This design was run with a modified .lib file in place of the original IHP SG13G2 PDK's. Gate delays, capacitances and power were changed (see the excerpt below), so these are not the results of the original IHP SG13G2. The PDK's .lef, .gds and wire RC files are unchanged.

==> src/rtl/input_conditioner.sv <==
// Input conditioner: 2-flop synchronizers plus independent debounce channels
// for a push-button and a 4-bit select bus, with registered change pulses.
// Optional feature: define INPUT_COND_RELEASE_PULSE_EN to enable btn_release;
// otherwise btn_release is tied to 0.

// One debounce channel: IDLE/COUNT FSM with its own counter and candidate.
module debounce_channel #(
  parameter int W               = 1,
  parameter int DEBOUNCE_CYCLES = 50000,
  parameter int CNT_W           = 20
) (
  input  logic         clock,
  input  logic         reset,
  input  logic [W-1:0] sync,
  output logic [W-1:0] stable
);
  typedef enum logic {IDLE, COUNT} state_t;

  // Extra bit so the compare against the target never wraps.
  localparam logic [CNT_W:0] TARGET     = (CNT_W+1)'(DEBOUNCE_CYCLES);
  // With a one-cycle requirement the first differing sync cycle is enough.
  localparam bit             ACCEPT_NOW = (DEBOUNCE_CYCLES <= 1);

  state_t         state, state_n;
  logic [CNT_W-1:0] cnt, cnt_n;
  logic [W-1:0]   cand, cand_n, stable_n;
  logic [CNT_W:0] cnt_inc;

  assign cnt_inc = {1'b0, cnt} + (CNT_W+1)'(1);

  // State, counter, candidate and stable value registers.
  always_ff @(posedge clock) begin
    if (!reset) begin
      state  <= IDLE;
      cnt    <= '0;
      cand   <= '0;
      stable <= '0;
    end else begin
      state  <= state_n;
      cnt    <= cnt_n;
      cand   <= cand_n;
      stable <= stable_n;
    end
  end

  // Next-state logic: count consecutive matching cycles, accept on target.
  always_comb begin
    state_n  = state;
    cnt_n    = cnt;
    cand_n   = cand;
    stable_n = stable;
    case (state)
      IDLE: begin
        cnt_n = '0;
        if (sync != stable) begin
          if (ACCEPT_NOW) begin
            stable_n = sync;
          end else begin
            cand_n  = sync;
            cnt_n   = CNT_W'(1);
            state_n = COUNT;
          end
        end
      end
      COUNT: begin
        if (sync == cand) begin
          if (cnt_inc >= TARGET) begin
            stable_n = cand;
            cnt_n    = '0;
            state_n  = IDLE;
          end else begin
            cnt_n = cnt_inc[CNT_W-1:0];
          end
        end else if (sync == stable) begin
          // Bounced back to the accepted value: drop the attempt.
          cnt_n   = '0;
          state_n = IDLE;
        end else begin
          // A third value (multi-bit bus only): restart on it.
          cand_n = sync;
          cnt_n  = CNT_W'(1);
        end
      end
      default: state_n = IDLE;
    endcase
  end
endmodule

module input_conditioner #(
  parameter int DEBOUNCE_CYCLES = 50000,
  parameter int CNT_W           = 20
) (
  input  logic       clock,
  input  logic       reset,
  input  logic       btn_in,
  input  logic [3:0] select_in,
  output logic [3:0] select_out,
  output logic       select_changed,
  output logic       btn_level,
  output logic       btn_press,
  output logic       btn_release
);
  logic       btn_meta, sync_btn;
  logic [3:0] sel_meta, sync_sel;
  logic       btn_stable;
  logic [3:0] sel_stable;

  // Two-flop synchronizers on every raw input bit.
  always_ff @(posedge clock) begin
    if (!reset) begin
      btn_meta <= 1'b0;
      sync_btn <= 1'b0;
      sel_meta <= '0;
      sync_sel <= '0;
    end else begin
      btn_meta <= btn_in;
      sync_btn <= btn_meta;
      sel_meta <= select_in;
      sync_sel <= sel_meta;
    end
  end

  debounce_channel #(.W(1), .DEBOUNCE_CYCLES(DEBOUNCE_CYCLES), .CNT_W(CNT_W)) u_btn (
    .clock  (clock),
    .reset  (reset),
    .sync   (sync_btn),
    .stable (btn_stable)
  );

  debounce_channel #(.W(4), .DEBOUNCE_CYCLES(DEBOUNCE_CYCLES), .CNT_W(CNT_W)) u_sel (
    .clock  (clock),
    .reset  (reset),
    .sync   (sync_sel),
    .stable (sel_stable)
  );

  // Output stage: levels and their edge pulses leave together, one cycle
  // after acceptance, so each pulse lines up with the new visible value.
  always_ff @(posedge clock) begin
    if (!reset) begin
      select_out     <= '0;
      select_changed <= 1'b0;
      btn_level      <= 1'b0;
      btn_press      <= 1'b0;
    end else begin
      select_out     <= sel_stable;
      select_changed <= (sel_stable != select_out);
      btn_level      <= btn_stable;
      btn_press      <= btn_stable & ~btn_level;
    end
  end

`ifdef INPUT_COND_RELEASE_PULSE_EN
  // Falling-edge pulse of the debounced button.
  always_ff @(posedge clock) begin
    if (!reset) btn_release <= 1'b0;
    else        btn_release <= ~btn_stable & btn_level;
  end
`else
  assign btn_release = 1'b0;
`endif
endmodule

==> config.mk <==
export PLATFORM = ihp-sg13g2
export DESIGN_NAME = input_conditioner
export DESIGN_NICKNAME = d
export VERILOG_FILES = /design/src/rtl/input_conditioner.sv
export SDC_FILE = /design/constraint.sdc
export NUM_CORES = 1
export LEC_CHECK = 0
export BUFFER_PORTS_ARGS = -buffer_cell sg13g2_buf_2
export CAP_MARGIN = 25
export CELL_PAD_IN_SITES_DETAIL_PLACEMENT = 2
export CELL_PAD_IN_SITES_GLOBAL_PLACEMENT = 2
export CORE_MARGIN = 35
export CORE_UTILIZATION = 46
export CTS_CLUSTER_SIZE = 8
export DETAILED_ROUTE_END_ITERATION = 8
export LIB_FILES = /design/modified/sg13g2_stdcell_typ_1p20V_25C.lib
export PLACE_DENSITY_LB_ADDON = 0.1
export REMOVE_ABC_BUFFERS = 1
export SYNTH_ARGS = -nofsm -noshare
export SYNTH_HDL_FRONTEND = slang
export SYNTH_SLANG_ARGS = --single-unit
==> constraint.sdc <==
create_clock -name clock -period 2.44 [get_ports clock]
set_input_delay 0.366 -clock clock [delete_from_list [all_inputs] [get_ports clock]]
set_output_delay 0.366 -clock clock [all_outputs]
set_load 0.02 [all_outputs]
==> ihp-sg13g2_excerpts/config.mk <==
# From ihp-sg13g2/config.mk (excerpt)
# A value set with ?= is a default, which the design's own settings replace.
export DONT_USE_CELLS += \
sg13g2_lgcp_1 \
sg13g2_sighold \
sg13g2_slgcp_1 \
sg13g2_dfrbp_2
export IO_PLACER_V ?= Metal2
export IO_PLACER_H ?= Metal3
export CORE_MARGIN ?= 17.5
export PLACE_DENSITY ?= 0.65
export MIN_ROUTING_LAYER    ?= Metal2
export MAX_ROUTING_LAYER    ?= Metal5
==> ihp-sg13g2_excerpts/tech.lef <==
# From ihp-sg13g2/lef/sg13g2_tech.lef (excerpt)
LAYER Metal1
  TYPE ROUTING ;
  DIRECTION HORIZONTAL ;
  PITCH 0.42 ;
  WIDTH 0.16 ;
END Metal1
LAYER Metal2
  TYPE ROUTING ;
  DIRECTION VERTICAL ;
  PITCH 0.48 ;
  WIDTH 0.20 ;
END Metal2
LAYER Metal3
  TYPE ROUTING ;
  DIRECTION HORIZONTAL ;
  PITCH 0.42 ;
  WIDTH 0.20 ;
END Metal3
LAYER Metal4
  TYPE ROUTING ;
  DIRECTION VERTICAL ;
  PITCH 0.48 ;
  WIDTH 0.20 ;
END Metal4
LAYER Metal5
  TYPE ROUTING ;
  DIRECTION HORIZONTAL ;
  PITCH 0.42 ;
  WIDTH 0.20 ;
END Metal5
# From ihp-sg13g2/lef/sg13g2_stdcell.lef (excerpt)
SITE CoreSite
  CLASS CORE ;
  SIZE 0.48 BY 3.78 ;
END CoreSite
==> ihp-sg13g2_excerpts/setRC.tcl <==
# From ihp-sg13g2/setRC.tcl (excerpt)
# kohm/um and pF/um, for estimates until the routed wires are extracted.
set_layer_rc -layer Metal2 -resistance 2.53519E-03 -capacitance 1.69121E-04
set_layer_rc -layer Metal3 -resistance 1.54329E-03 -capacitance 1.82832E-04
set_layer_rc -layer Metal4 -resistance 6.31424E-04 -capacitance 1.66454E-04
set_layer_rc -layer Metal5 -resistance 6.84051E-04 -capacitance 8.57431E-05
set_wire_rc -signal -resistance 2.07259E-03 -capacitance 1.73072E-04
set_wire_rc -clock -resistance 2.48603E-03 -capacitance 1.44812E-04
==> ihp-sg13g2_excerpts/modified/cells.lib <==
/* Modified .lib (not the original IHP SG13G2 values) */
/* Excerpt of the modified library that the flow read. It holds, for a selection of cell families,
   the type with the most total area after synthesis of the first run. Some cells of the worst setup
   path after synthesis of the first run are included. Some of that path's arcs have their delay
   table, with only the index points near the path's slews and loads. Where several tables fit an
   arc's edges, the slowest sets its delay; tables that set no delay on this path are left out.
   Further tables are examples, with their first few index points only. Everything else is left out.
   */
/* /design/modified/sg13g2_stdcell_typ_1p20V_25C.lib (modified) */
library (sg13g2_stdcell_typ_1p20V_25C) {
  delay_model : table_lookup;
  capacitive_load_unit (1,pf);
  leakage_power_unit : "1pW";
  time_unit : "1ns";
  voltage_unit : "1V";
  input_threshold_pct_fall : 50;
  input_threshold_pct_rise : 50;
  nom_voltage : 1.2;
  output_threshold_pct_fall : 50;
  output_threshold_pct_rise : 50;
  slew_lower_threshold_pct_fall : 20;
  slew_lower_threshold_pct_rise : 20;
  slew_upper_threshold_pct_fall : 80;
  slew_upper_threshold_pct_rise : 80;
  power_lut_template (POWER_7x7ds1) {
    variable_1 : input_transition_time;
    variable_2 : total_output_net_capacitance;
  }
  lu_table_template (TIMING_DELAY_7x7ds1) {
    variable_1 : input_net_transition;
    variable_2 : total_output_net_capacitance;
  }
  power_lut_template (passive_POWER_7x1ds1) {
    variable_1 : input_transition_time;
  }
  cell (sg13g2_a221oi_1) {
    area : 14.5152;
    cell_leakage_power : 107.342;
    pin (Y) {
      direction : "output";
      function : "!((A1*A2)+(B1*B2)+C1)";
      timing () {
        related_pin : "A2";
        timing_sense : negative_unate;
        timing_type : combinational;
        when : "(A1 * !B1 * !B2 * !C1)";
        cell_fall (TIMING_DELAY_7x7ds1) {
          index_1 ("0.0186, 0.0966, 0.174");
          index_2 ("0.001, 0.0234");
          values ( \
            "0.0397459, 0.111827", \
            "0.0636432, 0.138716", \
            "0.0806933, 0.162774" \
          );
        }
      }
    }
    pin (A1) {
      direction : "input";
      capacitance : 0.00338187;
    }
    pin (A2) {
      direction : "input";
      capacitance : 0.00342282;
    }
    pin (B1) {
      direction : "input";
      capacitance : 0.00333396;
    }
    pin (B2) {
      direction : "input";
      capacitance : 0.00344347;
    }
    pin (C1) {
      direction : "input";
      capacitance : 0.00325573;
    }
  }
  cell (sg13g2_and2_1) {
    area : 9.072;
    cell_leakage_power : 68.805;
    pin (X) {
      direction : "output";
      function : "(A*B)";
      timing () {
        related_pin : "A";
        timing_sense : positive_unate;
        timing_type : combinational;
        cell_rise (TIMING_DELAY_7x7ds1) {
          index_1 ("0.0186, 0.0966, 0.174");
          index_2 ("0.001, 0.0234, 0.039");
          values ( \
            "0.0609937, 0.124275, 0.164482", \
            "0.0906082, 0.154785, 0.194922", \
            "0.110042, 0.174979, 0.215324" \
          );
        }
      }
      internal_power () {
        related_pin : "B";
        rise_power (POWER_7x7ds1) {
          index_1 ("0.0186, 0.0966");
          index_2 ("0.001, 0.0234, 0.039");
          values ( \
            "0.00627756, 0.00660088, 0.00660277", \
            "0.00607951, 0.00636894, 0.00644633" \
          );
        }
      }
    }
    pin (A) {
      direction : "input";
      capacitance : 0.00251713;
    }
    pin (B) {
      direction : "input";
      capacitance : 0.00251076;
    }
  }
  cell (sg13g2_buf_16) {
    area : 45.36;
    cell_leakage_power : 678.841;
    pin (X) {
      direction : "output";
      function : "A";
      timing () {
        related_pin : "A";
        timing_sense : positive_unate;
        timing_type : combinational;
        cell_fall (TIMING_DELAY_7x7ds1) {
          index_1 ("0.0186, 0.0966");
          index_2 ("0.001, 0.3744, 0.624");
          values ( \
            "0.0448173, 0.0919876, 0.117372", \
            "0.0711115, 0.1192, 0.144522" \
          );
        }
      }
    }
    pin (A) {
      direction : "input";
      capacitance : 0.0236994;
    }
  }
  cell (sg13g2_dfrbpq_1) {
    area : 48.9888;
    cell_leakage_power : 224.627;
    pin (Q) {
      direction : "output";
      function : "IQ";
      timing () {
        related_pin : "CLK";
        timing_sense : non_unate;
        timing_type : rising_edge;
        cell_rise (TIMING_DELAY_7x7ds1) {
          index_1 ("0.0186, 0.0966");
          index_2 ("0.0234, 0.039");
          values ( \
            "0.217125, 0.259575", \
            "0.254508, 0.297071" \
          );
        }
      }
    }
    pin (CLK) {
      direction : "input";
      capacitance : 0.00362828;
      internal_power () {
        rise_power (passive_POWER_7x1ds1) {
          index_1 ("0.0186, 0.0966, 0.174");
          values ( \
            "0.0086165, 0.00831519, 0.00833578" \
          );
        }
      }
    }
    pin (D) {
      direction : "input";
      capacitance : 0.0018597;
    }
    pin (RESET_B) {
      direction : "input";
      capacitance : 0.00666352;
    }
    ff (IQ,IQN) {
      clear : "RESET_B'";
      clocked_on : "CLK";
      next_state : "D";
    }
  }
  cell (sg13g2_inv_1) {
    area : 5.4432;
    cell_leakage_power : 55.4428;
    pin (Y) {
      direction : "output";
      function : "!(A)";
      timing () {
        related_pin : "A";
        timing_sense : negative_unate;
        timing_type : combinational;
        cell_rise (TIMING_DELAY_7x7ds1) {
          index_1 ("0.0186, 0.0966");
          index_2 ("0.001, 0.0234, 0.039");
          values ( \
            "0.0172743, 0.0713134, 0.107635", \
            "0.0334601, 0.106998, 0.144767" \
          );
        }
      }
    }
    pin (A) {
      direction : "input";
      capacitance : 0.00298215;
    }
  }
  cell (sg13g2_mux2_1) {
    area : 18.144;
    cell_leakage_power : 145.34;
    pin (X) {
      direction : "output";
      function : "(!S*A0)+(S*A1)";
      timing () {
        related_pin : "A0";
        timing_sense : positive_unate;
        timing_type : combinational;
        cell_rise (TIMING_DELAY_7x7ds1) {
          index_1 ("0.0186, 0.0966");
          index_2 ("0.001, 0.0234, 0.039");
          values ( \
            "0.0715415, 0.135491, 0.175688", \
            "0.103701, 0.167952, 0.208236" \
          );
        }
      }
    }
    pin (A0) {
      direction : "input";
      capacitance : 0.00266933;
    }
    pin (A1) {
      direction : "input";
      capacitance : 0.00276923;
    }
    pin (S) {
      direction : "input";
      capacitance : 0.0048483;
    }
  }
  cell (sg13g2_nand2_1) {
    area : 7.2576;
    cell_leakage_power : 78.8082;
    pin (Y) {
      direction : "output";
      function : "!(A*B)";
    }
    pin (A) {
      direction : "input";
      capacitance : 0.00383829;
    }
    pin (B) {
      direction : "input";
      capacitance : 0.0039609;
    }
  }
  cell (sg13g2_nand4_1) {
    area : 10.8864;
    pin (Y) {
      direction : "output";
      function : "!(A*B*C*D)";
      timing () {
        related_pin : "B";
        timing_sense : negative_unate;
        timing_type : combinational;
        cell_fall (TIMING_DELAY_7x7ds1) {
          index_1 ("0.0186, 0.0966, 0.174");
          index_2 ("0.001, 0.0234");
          values ( \
            "0.0605397, 0.211818", \
            "0.0825388, 0.239041", \
            "0.0982056, 0.264856" \
          );
        }
      }
    }
    pin (A) {
      direction : "input";
      capacitance : 0.00381847;
    }
    pin (B) {
      direction : "input";
      capacitance : 0.00400375;
    }
    pin (C) {
      direction : "input";
      capacitance : 0.00402866;
    }
    pin (D) {
      direction : "input";
      capacitance : 0.00398912;
    }
  }
  cell (sg13g2_nor2_1) {
    area : 7.2576;
    cell_leakage_power : 79.6066;
    pin (Y) {
      direction : "output";
      function : "!(A+B)";
    }
    pin (A) {
      direction : "input";
      capacitance : 0.00328393;
    }
    pin (B) {
      direction : "input";
      capacitance : 0.00315258;
    }
  }
  cell (sg13g2_nor2_2) {
    area : 10.8864;
    pin (Y) {
      direction : "output";
      function : "!(A+B)";
      timing () {
        related_pin : "A";
        timing_sense : negative_unate;
        timing_type : combinational;
        cell_rise (TIMING_DELAY_7x7ds1) {
          index_1 ("0.0186, 0.0966");
          index_2 ("0.001, 0.0234, 0.039");
          values ( \
            "0.0279702, 0.0754041, 0.107608", \
            "0.044537, 0.0971976, 0.129966" \
          );
        }
      }
    }
    pin (A) {
      direction : "input";
      capacitance : 0.00626759;
    }
    pin (B) {
      direction : "input";
      capacitance : 0.00605267;
    }
  }
  cell (sg13g2_o21ai_1) {
    area : 9.072;
    cell_leakage_power : 68.3856;
    pin (Y) {
      direction : "output";
      function : "!((A1+A2)*B1)";
      timing () {
        related_pin : "A1";
        timing_sense : negative_unate;
        timing_type : combinational;
        cell_rise (TIMING_DELAY_7x7ds1) {
          index_1 ("0.0186, 0.0966");
          index_2 ("0.001, 0.0234");
          values ( \
            "0.0528048, 0.176665", \
            "0.0753252, 0.202265" \
          );
        }
      }
    }
    pin (A1) {
      direction : "input";
      capacitance : 0.00411329;
    }
    pin (A2) {
      direction : "input";
      capacitance : 0.00407553;
    }
    pin (B1) {
      direction : "input";
      capacitance : 0.00391575;
    }
  }
  cell (sg13g2_or4_1) {
    area : 14.5152;
    cell_leakage_power : 71.9832;
    pin (X) {
      direction : "output";
      function : "(A+B+C+D)";
      timing () {
        related_pin : "A";
        timing_sense : positive_unate;
        timing_type : combinational;
        cell_rise (TIMING_DELAY_7x7ds1) {
          index_1 ("0.0186, 0.0966, 0.174");
          index_2 ("0.001, 0.0234, 0.039");
          values ( \
            "0.063497, 0.12896, 0.170493", \
            "0.103992, 0.169311, 0.210859", \
            "0.131975, 0.198455, 0.239851" \
          );
        }
      }
    }
    pin (A) {
      direction : "input";
      capacitance : 0.00375238;
    }
    pin (B) {
      direction : "input";
      capacitance : 0.00362087;
    }
    pin (C) {
      direction : "input";
      capacitance : 0.00357337;
    }
    pin (D) {
      direction : "input";
      capacitance : 0.00345432;
    }
  }
  cell (sg13g2_tiehi) {
    area : 7.2576;
    cell_leakage_power : 49.3562;
    pin (L_HI) {
      direction : "output";
      function : "1";
    }
  }
  cell (sg13g2_xnor2_1) {
    area : 14.5152;
    cell_leakage_power : 124.651;
    pin (Y) {
      direction : "output";
      function : "!(A^B)";
      timing () {
        related_pin : "A";
        timing_sense : non_unate;
        timing_type : combinational;
        cell_rise (TIMING_DELAY_7x7ds1) {
          index_1 ("0.0186, 0.0966, 0.174");
          index_2 ("0.001, 0.0234");
          values ( \
            "0.042429, 0.145404", \
            "0.0639115, 0.170495", \
            "0.0772568, 0.192166" \
          );
        }
      }
      internal_power () {
        related_pin : "B";
        rise_power (POWER_7x7ds1) {
          index_1 ("0.0186, 0.0966, 0.174");
          index_2 ("0.001, 0.0234");
          values ( \
            "0.0058069, 0.00578277", \
            "0.00556075, 0.00567584", \
            "0.00556483, 0.00568601" \
          );
        }
      }
    }
    pin (A) {
      direction : "input";
      capacitance : 0.00607153;
    }
    pin (B) {
      direction : "input";
      capacitance : 0.00549537;
    }
  }
}
The following results are with the modified .lib, not the original.
# Use of the excerpt's cells after synthesis of the first run
[synth_cells_by_type]
columns = ["cell_type", "count", "area_um2"]
rows = [
  ["dfrbpq_1", 69, 3380.2],
  ["xnor2_1", 22, 319.3],
  ["and2_1", 26, 235.9],
  ["nor2_1", 26, 188.7],
  ["nand2_1", 23, 166.9],
  ["mux2_1", 9, 163.3],
  ["nand4_1", 10, 108.9],
  ["o21ai_1", 11, 99.8],
  ["nor2_2", 9, 98.0],
  ["or4_1", 4, 58.1],
  ["buf_16", 1, 45.4],
  ["inv_1", 7, 38.1],
  ["a221oi_1", 2, 29.0],
  ["tiehi", 1, 7.3],
  ["other types (18)", 65, 736.6],
  ["total", 285, 5675.4],
]

# Slew, load and delay along the worst setup path after synthesis of the first run
# No wires, ideal clock.
[synth_launch]
path_type = "register to register"
launch_clk_at_ns = 0.0000
[synth_arcs]
columns = ["cell_type", "pins", "edges", "input_transition_ns", "output_load_pF", "arc_delay_ns"]
rows = [
  ["dfrbpq_1", "CLK to Q", "rise to rise", 0.0000, 0.0246, 0.2116],
  ["nand4_1", "B to Y", "rise to fall", 0.1059, 0.0159, 0.1896],
  ["nor4_2", "C to Y", "fall to rise", 0.1787, 0.0131, 0.1474],
  ["a221oi_1", "A2 to Y", "rise to fall", 0.1315, 0.0040, 0.0818],
  ["o21ai_1", "A1 to Y", "fall to rise", 0.0594, 0.0126, 0.1297],
  ["nand4_1", "C to Y", "rise to fall", 0.1269, 0.0049, 0.1227],
  ["buf_4", "A to X", "fall to fall", 0.0853, 0.0475, 0.0902],
  ["buf_16", "A to X", "fall to fall", 0.0367, 0.0624, 0.0587],
  ["nor2_2", "A to Y", "fall to rise", 0.0200, 0.0018, 0.0300],
]
[synth_path_end]
arrival_time_ns = 1.0618
required_ns = 2.3257
path_slack_ns = 1.2639

The following results are with the modified .lib, not the original.
==> results.json, run 1 <==
{
  "post-route-worst-setup-slack_ns": 0.941,
  "timing.rr.start": "u_btn.cnt[0]$_SDFF_PN0_",
  "finClkSkew_ns": 0.00560,
  "fillerInstances": 675,
  "finalPower_mw": 2.20,
  "cp_max_fo": 8,
  "yosys.cell_types.count": 32,
  "worstRegToRegCells": 7,
  "cell_area_power_density_nw_per_um2": 325,
  "die_height_um": 181,
  "finalNetCount": 399,
  "status": "finished with violations",
  "critical_path.startpoint_type": "flop",
  "antenna_cells_inserted": 0,
  "num_rows": 28,
  "yosys.area.top_type_share": 0.596,
  "antenna_violating_nets_post_route": 0,
  "wire_length_on_metal2_um": 5560,
  "clk_root_buffer_cell": "buf_4",
  "grt_overflow": 0,
  "cp-startpoint": "u_btn.cnt[0]$_SDFF_PN0_",
  "synth_seq_cells": 69,
  "drcViolationCount": 0,
  "cts.reportedPaths.clkPinSlew_ns": 0.02,
  "power.static_leakage_nw": 263,
  "drt_iter0_drc": 72,
  "pin_slew_with_the_least_headroom_to_its_limit_ns": 0.286,
  "final_hold_viol_count": 0,
  "syn_area_sq_um": 5680,
  "cts_made_buffers": 17,
  "comb_power_share": 0.027,
  "numClockSinks": 69,
  "top_level_ports": 15,
  "seqPwrFrac": 0.554,
  "drt-vias-per-instance": 5.11,
  "detailroute.via_count": 2048,
  "highest_utilization_routing_layer_at_the_global_route_stage": "Metal2",
  "syn-instance-count": 285,
  "timing_max_transition_violations_final": 0,
  "die_w_um": 181,
  "first_pass_grt_wire_length_um": 14200,
  "grt_pass1_vias": 2231,
  "synthesis.yosys.warnings": 1,
  "first_pass_iters": 4,
  "maxClockFrequency_ghz": 0.667,
  "final_min_period_over_clock_period": 0.614,
  "stdcell_count": 401,
  "timing.critical_path.arrival_ns": 1.65,
  "cts.hold.buffers_added": 0,
  "finalWorstPathRequiredPeriod_ns": 1.50,
  "worst_setup_path_end_kind": "flop",
  "cts_setup_buffers": 0,
  "tap_cells": 0,
  "detail_route.wl_per_cell_um": 22.1,
  "place_worst_setup_slack_ns": 0.950,
  "power.internal_mw": 1.76,
  "die_area_sq_um": 32800,
  "i_o_buffers": 13,
  "max_fanout_violation_count": 1,
  "core_area_sq_um": 11700,
  "final_core_area_utilization": 0.578,
  "grt_use_metal4": 0.000393,
  "worst_ep_required_time_ns": 2.59,
  "final_cell_area_sq_um": 6780,
  "finalSetupViolCount": 0,
  "drt-total-wl_um": 8870,
  "share_clk_of_total_power": 0.420,
  "reg2reg_slack_ns": 0.94,
  "irDropWorstVdd_mv": 5.75,
  "clock_tree.htree_level_count": 4,
  "metal3WireLength_um": 3200,
  "cts_repair_resize_count": 0,
  "placed_cells": 373,
  "worst_setup_path_endpoint": "u_btn.cnt[11]$_SDFF_PP0_",
  "library_cell_with_the_largest_summed_area_after_synthesis": "dfrbpq_1",
  "criticalPathCategory": "reg2reg",
  "metal4_wirelength_um": 104,
  "drv.max_cap_violation_count": 0,
  "grt_max_degree": 17,
  "tritoncts": "built",
  "synth_top_cells_by_area": "dfrbpq_1 60%, xnor2_1 5.6%, xor2_1 4.3%, and2_1 4.2%, nor2_1 3.3%",
  "net-switching-power_mw": 0.440,
  "violations_in_the_final_reports": "max-fanout violations",
  "routability_cong": 0.479,
  "synth-seq-area-share": 0.596,
  "min-delay-path-class": "in2reg",
  "timing.hold.ws_ns": 0.226,
  "drive_above_1_share": 0.132,
  "place_hpwl_um": 6610,
  "gr-usage-metal2": 0.106,
  "rsz0062_at_grt": "false",
  "placement.cell_area_sq_um": 6290,
  "worst_slew_margin_rel": 0.886,
  "grt_antenna_before_repair": 0,
  "layout_overhead_on_the_synthesized_area_pct": 19.5,
  "gr-usage-metal3": 0.0508,
  "mostFrequentLayoutCells": "69 x dfrbpq_1, 69 x tiehi, 26 x nor2_1, 26 x and2_1, 24 x buf_2",
  "setup_tns_ns": 0,
  "clk_latency_ns": 0.27,
  "timing.rr.end": "u_btn.cnt[11]$_SDFF_PP0_",
  "synthesis.area_per_instance_sq_um": 19.9,
  "switching_share": 0.199,
  "initial_utilization": 0.484,
  "grt_util_all_layers": 0.0379,
  "clk_path_buf_depth": 2
}
## worst min-delay path by stage
stage	startpoint	to	depth (start not counted)	slack [ns]
after detailed placement	btn_level$_SDFF_PN0_	btn_press$_SDFF_PN0_	1	0.23
after floorplan	btn_meta$_SDFF_PN0_	sync_btn$_SDFF_PN0_	1	0.24
after global placement	btn_level$_SDFF_PN0_	btn_press$_SDFF_PN0_	1	0.23
after global routing	select_in[0]	sel_meta[0]$_SDFF_PN0_	2	0.20
final	select_in[0]	sel_meta[0]$_SDFF_PN0_	2	0.23
after CTS	select_in[0]	sel_meta[0]$_SDFF_PN0_	2	0.22
## per-layer routing
metal,part of all wire,up-vias
Metal1,-,1160
Metal2,0.63,869
Metal3,0.36,19
Metal4,0.012,0
Metal5,0,-
## synth_stat cells (all sizes together)
master,number
a21oi,3
a221oi,2
a22oi,2
and2,26
and4,3
buf,8
dfrbpq,69
inv,7
mux2,9
nand2,23
nand2b,3
nand3,9
nand3b,2
nand4,10
nor2,35
nor2b,5
nor3,4
nor4,6
o21ai,11
or2,3
or4,4
tiehi,1
tielo,1
xnor2,22
xor2,17
## cell type report
type	count	area [sq um]	share of cell area
clock buffer	28	492	0.0725
inverter	7	38.1	0.00562
multi-input combinational	199	2140	0.315
sequential	69	3380	0.498
tie	78	566	0.0835
timing repair buffer	20	169	0.0249
## flip-flops by register name (all words and copies together), names as in the netlist
name,cells
sync_sel,4
select_out,4
sync_btn,1
u_btn.cnt,20
u_btn.stable,1
btn_level,1
btn_press,1
u_sel.stable,4
u_sel.cand,4
u_sel.state,1
u_sel.cnt,20
btn_meta,1
u_btn.state,1
u_btn.cand,1
sel_meta,4
select_changed,1
## critical path, cell delays in order, from the launching register on
cell and delay (ns):
dfrbpq_1 0.24, nand4_1 0.23, nor4_2 0.17, a221oi_1 0.10
o21ai_1 0.15, nand4_1 0.25, buf_1 0.19, nor2_2 0.06
## power by group through the flow
stage                     logic (mW)  registers (mW)  clock network [mW]
after floorplan               0.0415            1.23                   0
after global placement        0.0548            1.23                   0
after detailed placement      0.0560            1.23                   0
after CTS                     0.0563            1.22               0.947
after global routing          0.0667            1.22               0.989
final                         0.0587            1.22               0.925
## logic make-up (layout without fill, tap and decap cells)
logic type / Yosys count / count (layout) / share of synthesized area
xor+xnor: 39 / 39 / 0.0997
simple gates: 133 / 133 / 0.217
mux: 9 / 9 / 0.0288
buf+inv: 15 / 55 / 0.0253
compound gates: 18 / 18 / 0.0313
flops: 69 / 69 / 0.596
other cells: 2 / 78 / 0.00256
No activity file was read; power rests on OpenSTA's default activity.
==> inputs of run 2 (changes only) <==
- CORE_UTILIZATION: 46 -> 39
- clock period: 2.44 -> 1.2 ns (I/O delays scaled with it)
The following results are with the modified .lib, not the original.
==> run 2 against run 1 <==
The flow still finishes with violations (max-fanout violations). Total power is 100% higher. Register-to-register slack worse by 0.88 ns. Global-route usage is 0.19 points lower. Cell area is 3.6% higher. Critical path depth is 1 higher. Combinational power is 120% higher. Via count is 4.0% higher. Worst setup slack worse by 0.88 ns. Cell count is 7.2% higher. Highest routed layer unchanged.
==> results.json, run 2 (synthesis results as in run 1) <==
{
  "multi_input_comb_area_sq_um": 2150,
  "criticalPathCategory": "reg2reg",
  "status": "finished with violations",
  "path_cells": "nand4_1 > nor4_2 > a221oi_1 > o21ai_1 > nand4_1 > buf_2 > buf_4 > nor2_2",
  "violations_in_the_final_reports": "max-fanout violations",
  "critical_path_cell_count": 8,
  "layout_overhead_on_the_synthesized_area_pct": 23.8,
  "grt_util_all_layers": 0.0360,
  "finalSetupViolCount": 0,
  "critical_path.startpoint_type": "flop",
  "clk_path_buf_depth": 2,
  "grt_max_degree": 17,
  "finalWorstPathRequiredPeriod_ns": 1.14,
  "cpLargestDelayFamily": "simple AND/OR/NAND/NOR gates",
  "timing.rr.start": "u_btn.cnt[0]$_SDFF_PN0_",
  "reg2reg_slack_ns": 0.06,
  "antenna_cells_inserted": 0,
  "worst_slew_margin_rel": 0.918,
  "timing_max_transition_violations_final": 0,
  "maxClockFrequency_ghz": 0.877,
  "layout.area.seq_sq_um": 3390,
  "place_hpwl_um": 6900,
  "fillerInstances": 885,
  "worst_ep_required_time_ns": 1.35,
  "detail_route.wl_per_cell_um": 21.1,
  "power.static_leakage_nw": 372,
  "max_fanout_violation_count": 1,
  "die_area_sq_um": 36300,
  "timing.rr.end": "u_btn.cnt[13]$_SDFF_PP0_",
  "clk_root_buffer_cell": "buf_4",
  "clk_latency_ns": 0.27,
  "cts_made_buffers": 17,
  "finalNetCount": 428,
  "timing.critical_path.arrival_ns": 1.29,
  "worstRegToRegCells": 8,
  "final_hold_viol_count": 0,
  "first_pass_grt_wire_length_um": 14800,
  "final_core_area_utilization": 0.497,
  "worst_setup_path_end_kind": "flop",
  "critPathMostFrequentCell": "nand4_1",
  "die_height_um": 191,
  "num_rows": 31,
  "first_pass_iters": 4,
  "mostFrequentLayoutCells": "69 x tiehi, 65 x dfrbpq_1, 33 x buf_1",
  "timing.hold.worst_endpoint": "sel_meta[0]$_SDFF_PN0_",
  "grt_overflow": 0,
  "clock_tree.htree_level_count": 4,
  "drcViolationCount": 0,
  "drive_above_1_share": 0.144,
  "drt_iter0_drc": 56,
  "final_common_cell": "tiehi",
  "cpPeakStageDelay_ns": 0.20,
  "antenna_violating_nets_post_route": 0,
  "grt_pass1_vias": 2381,
  "dr.max_layer_used": "Metal4",
  "drt-vias-per-instance": 4.95,
  "wire_length_on_metal2_um": 5680,
  "pin_slew_with_the_least_headroom_to_its_limit_ns": 0.206,
  "die_w_um": 191,
  "hold_depth": 2,
  "final_min_period_over_clock_period": 0.950,
  "drv.max_cap_violation_count": 0,
  "cp_max_fo": 8,
  "finalPower_mw": 4.49,
  "finClkSkew_ns": 0.00819,
  "top_regs": "u_btn.cnt x20, u_sel.cnt x20",
  "timing.critical_path.slowest_stage_cell": "dfrbpq_1",
  "grt_antenna_before_repair": 0,
  "metal3WireLength_um": 3330,
  "top_level_ports": 15,
  "cts.reportedPaths.clkPinSlew_ns": 0.02,
  "cp-startpoint": "u_btn.cnt[0]$_SDFF_PN0_",
  "worstPathBufferInverterCount": 2,
  "metal4_wirelength_um": 82,
  "min-delay-path-class": "in2reg",
  "detailroute.via_count": 2130,
  "irDropWorstVdd_mv": 7.92,
  "cell_area_power_density_nw_per_um2": 640,
  "core_area_sq_um": 14100,
  "tritoncts": "built",
  "min-delay-start": "select_in[0]",
  "i_o_buffers": 13,
  "numClockSinks": 69,
  "tap_cells": 0,
  "routability_cong": 0.461,
  "initial_utilization": 0.402,
  "drt-total-wl_um": 9090
}
==> run 2: where the power goes <==
part,switching [mW],total [mW],internal [mW]
clock,0.806,1.89,1.08
sequential,0.0160,2.48,2.46
combinational,0.0812,0.127,0.0455
==> run 2: worst max-delay path by stage <==
stage | to | slack (ns)
finish | u_btn.cnt[13]$_SDFF_PP0_ | 0.06
global placement | u_btn.cnt[0]$_SDFF_PN0_ | 0.07
floorplan | u_btn.cnt[0]$_SDFF_PN0_ | -0.55
global route | u_btn.cnt[13]$_SDFF_PP0_ | -0.02
detailed placement | u_btn.cnt[6]$_SDFF_PP0_ | 0.01
CTS | u_btn.cnt[6]$_SDFF_PP0_ | 0.006
==> run 2: final cells by class <==
| type | instances | share of cell area |
|---|---|---|
| clock buffers | 28 | 0.0700 |
| inverters | 7 | 0.00542 |
| multi-input cells | 199 | 0.306 |
| flip-flops and latches | 69 | 0.482 |
| tie cells | 78 | 0.0806 |
| repair buffers | 49 | 0.0555 |
==> run 2: timing repair <==
action / CTS / global route
gates resized for setup: 0 / 8
setup buffers: 2 / 3
pin swaps: 1 / 6
endpoints found under the setup margin: 1 / 32
hold buffers: 0 / 0
==> run 2: routing by layer <==
metal / GRT usage / vias to the layer above
Metal5: 0 / -
Metal4: 0 / 0
Metal2: 0.0993 / 897
Metal1: - / 1221
Metal3: 0.0499 / 12
==> run 2: worst register-to-register path: stages, from the launching register on <==
cell      delay [ns]
dfrbpq_1        0.20
nand4_1         0.16
nor4_2          0.13
a221oi_1        0.08
o21ai_1         0.11
nand4_1         0.14
buf_2           0.09
buf_4           0.08
nor2_2          0.04
==> run 2: per-stage QoR <==
stage	hold WS [ns]	setup TNS (ns)	area (sq um)	setup slack, ns	std cells
2_1_floorplan	0.241	-7.79	6120	-0.547	353
3_3_place_gp	0.231	0	6470	0.0675	397
3_5_place_dp	0.232	0	6470	0.00991	397
4_1_cts	0.0308	0	6980	0.00606	427
5_1_grt	0.00729	-0.159	7020	-0.0242	430
6_report	0.0408	0	7020	0.0598	430
==> inputs of run 3 (changes only) <==
- CORE_UTILIZATION: 39 -> 38
- SYNTH_HIERARCHICAL: default -> 1
The following results are with the modified .lib, not the original.
==> run 3 against run 2 <==
The run still ends with max-fanout violations unresolved. Area after synthesis up 1.3%. Worst setup slack better by 0.010 ns. Via count up 1.4%. Sequential power about the same. First-iteration DRC count up 25%. Critical path depth down 2. Sequential share of layout area up 0.39 points. Critical endpoint is now u_btn/cnt[2]$_SDFF_PP0_. Largest cell class unchanged.
==> results.json, run 3 <==
{
  "highest_utilization_routing_layer_at_the_global_route_stage": "Metal2",
  "grt_pass1_vias": 2377,
  "clk_root_buffer_cell": "buf_4",
  "multi_input_comb_area_sq_um": 2210,
  "cts.reportedPaths.clkPinSlew_ns": 0.02,
  "antenna_cells_inserted": 0,
  "die_w_um": 193,
  "numClockSinks": 69,
  "place_worst_setup_slack_ns": 0.0238,
  "top_post_synthesis_cells_by_count": "69 x dfrbpq_1, 39 x nor2_1, 26 x xnor2_1",
  "top_level_ports": 15,
  "syn-instance-count": 301,
  "finClkSkew_ns": 0.00303,
  "synth_top_cells_by_area": "dfrbpq_1 59%, xnor2_1 6.6%, nor2_1 4.9%, nand4_1 4.7%, xor2_1 4.3%",
  "synthesis.yosys.warnings": 5,
  "power.static_leakage_nw": 386,
  "first_pass_iters": 4,
  "initial_utilization": 0.399,
  "core_area_sq_um": 14400,
  "final_hold_viol_count": 0,
  "maxClockFrequency_ghz": 0.885,
  "final_min_period_over_clock_period": 0.942,
  "finalSetupViolCount": 0,
  "synth-main-ff-cell": "dfrbpq_1",
  "detailroute.via_count": 2159,
  "clk_latency_ns": 0.26,
  "worst_ep_required_time_ns": 1.34,
  "syn_area_sq_um": 5750,
  "drt-vias-per-instance": 5.04,
  "antenna_violating_nets_post_route": 0,
  "library_cell_with_the_largest_summed_area_after_synthesis": "dfrbpq_1",
  "i_o_buffers": 13,
  "cell_area_power_density_nw_per_um2": 646,
  "drv.max_cap_violation_count": 0,
  "power.internal_mw": 3.59,
  "finalPower_mw": 4.49,
  "grt_use_metal4": 0,
  "grt_util_all_layers": 0.0359,
  "synth_seq_cells": 69,
  "critPathMostFrequentCell": "nand4_1",
  "stdcell_count": 428,
  "synth.most_common_cell": "dfrbpq_1",
  "cts_setup_buffers": 0,
  "gr-usage-metal2": 0.0968,
  "cp_max_fo": 7,
  "first_pass_grt_wire_length_um": 15100,
  "fillerInstances": 929,
  "top_regs": "u_btn/cnt x20, u_sel/cnt x20",
  "drt_iter0_drc": 70,
  "worst_slew_margin_rel": 0.906,
  "layout_overhead_on_the_synthesized_area_pct": 20.9,
  "drt-total-wl_um": 9360,
  "finalNetCount": 426,
  "share_clk_of_total_power": 0.418,
  "place_hpwl_um": 7130,
  "num_rows": 31,
  "net-switching-power_mw": 0.908,
  "irDropWorstVdd_mv": 7.46,
  "detail_route.wl_per_cell_um": 21.9,
  "layout.area.seq_sq_um": 3380,
  "cpPeakStageDelay_ns": 0.24,
  "grt_antenna_before_repair": 0,
  "yosys.cell_types.count": 31,
  "min-delay-path-class": "in2reg",
  "tap_cells": 0,
  "criticalPathCategory": "reg2reg",
  "worst_setup_path_end_kind": "flop",
  "synth-seq-area-share": 0.588,
  "timing.critical_path.arrival_ns": 1.27,
  "final_common_cell": "tiehi",
  "synthesis.area_per_instance_sq_um": 19.1,
  "violations_in_the_final_reports": "max-fanout violations",
  "seqPwrFrac": 0.552,
  "placed_cells": 400,
  "grt_max_degree": 17,
  "yosys.area.top_type_share": 0.588,
  "path_cells": "nand4_1 > and2_1 > or4_2 > nand4_1 > buf_1 > nor2_1",
  "finalWorstPathRequiredPeriod_ns": 1.13,
  "status": "finished with violations",
  "tritoncts": "built",
  "critical_path.startpoint_type": "flop",
  "comb_power_share": 0.030,
  "max_fanout_violation_count": 1,
  "pin_slew_with_the_least_headroom_to_its_limit_ns": 0.235,
  "die_height_um": 193,
  "gr-usage-metal3": 0.0518,
  "clk_path_buf_depth": 2,
  "die_area_sq_um": 37300,
  "setup_tns_ns": 0,
  "clock_tree.htree_level_count": 4,
  "drive_above_1_share": 0.112,
  "grt_overflow": 0,
  "timing_max_transition_violations_final": 0,
  "post-route-worst-setup-slack_ns": 0.0698,
  "timing.critical_path.slowest_stage_cell": "or4_2",
  "cts_made_buffers": 17,
  "drcViolationCount": 0,
  "switching_share": 0.202,
  "mostFrequentLayoutCells": "69 x tiehi, 68 x dfrbpq_1, 39 x nor2_1, 26 x xnor2_1",
  "routability_cong": 0.474
}
[run 3: critical path, delay by kind of cell, from the launching register on]
family                 cells  cell delay (ns)
DFF                        1             0.20
buffers and inverters      1             0.12
and+or+nand+nor            5             0.70
[run 3: cell type report]
class | count | share of cell area
Clock buffer | 28 | 0.0707
Inverter | 5 | 0.00391
Multi-Input combinational cell | 213 | 0.318
Sequential cell | 69 | 0.486
Tie cell | 78 | 0.0814
Timing Repair Buffer | 35 | 0.0402
[run 3: worst paths after layout]
path / start / to / slack [ns] / cells past startpoint
min reg2reg: btn_level$_SDFF_PN0_ / btn_press$_SDFF_PN0_ / 0.23 / 1
max reg2reg: u_btn/cnt[2]$_SDFF_PP0_ / u_btn/cnt[2]$_SDFF_PP0_ / 0.07 / 6
max: u_btn/cnt[2]$_SDFF_PP0_ / u_btn/cnt[2]$_SDFF_PP0_ / 0.07 / 6
min: btn_in / btn_meta$_SDFF_PN0_ / 0.05 / 2
[run 3: per-stage QoR]
step                area [sq um]   util  hold WS, ns
floorplan                   6180      -        0.236
global placement            6460  0.449        0.225
detailed placement          6460  0.449        0.229
CTS                         6950  0.483       0.0309
global route                6960  0.483       0.0250
finish                      6960  0.483       0.0491
[run 3: power groups by stage]
stage               clock network [mW]  logic (mW)  registers (mW)
finish                            1.88       0.135            2.48
global route                      2.05       0.154            2.48
CTS                               1.94       0.131            2.48
detailed placement                   0       0.130            2.50
global placement                     0       0.126            2.50
floorplan                            0      0.0855            2.49
[run 3: cells by family (layout without fill, tap and decap cells)]
| group | after synthesis | in the layout | share of synthesized area |
|---|---|---|---|
| muxes | 4 | 4 | 0.0126 |
| DFF | 69 | 69 | 0.588 |
| xor gates and xnor gates | 43 | 43 | 0.109 |
| AOI/OAI and AO/OA | 15 | 15 | 0.0274 |
| and+or+nand+nor | 151 | 151 | 0.235 |
| other | 6 | 78 | 0.00757 |
| buffers and inverters | 13 | 68 | 0.0208 |
[run 3: layer usage]
metal	wire length (um)	share of wire	vias to the layer above
Metal3	3610	0.39	9
Metal5	0	0	-
Metal2	5710	0.61	917
Metal4	40	0.0043	0
Metal1	-	-	1233
[run 3: what timing repair did]
| item | in CTS | in global routing |
|---|---|---|
| resized for setup | 0 | 3 |
| hold buffers | 0 | 0 |
| endpoints found under the setup margin | 0 | 13 |
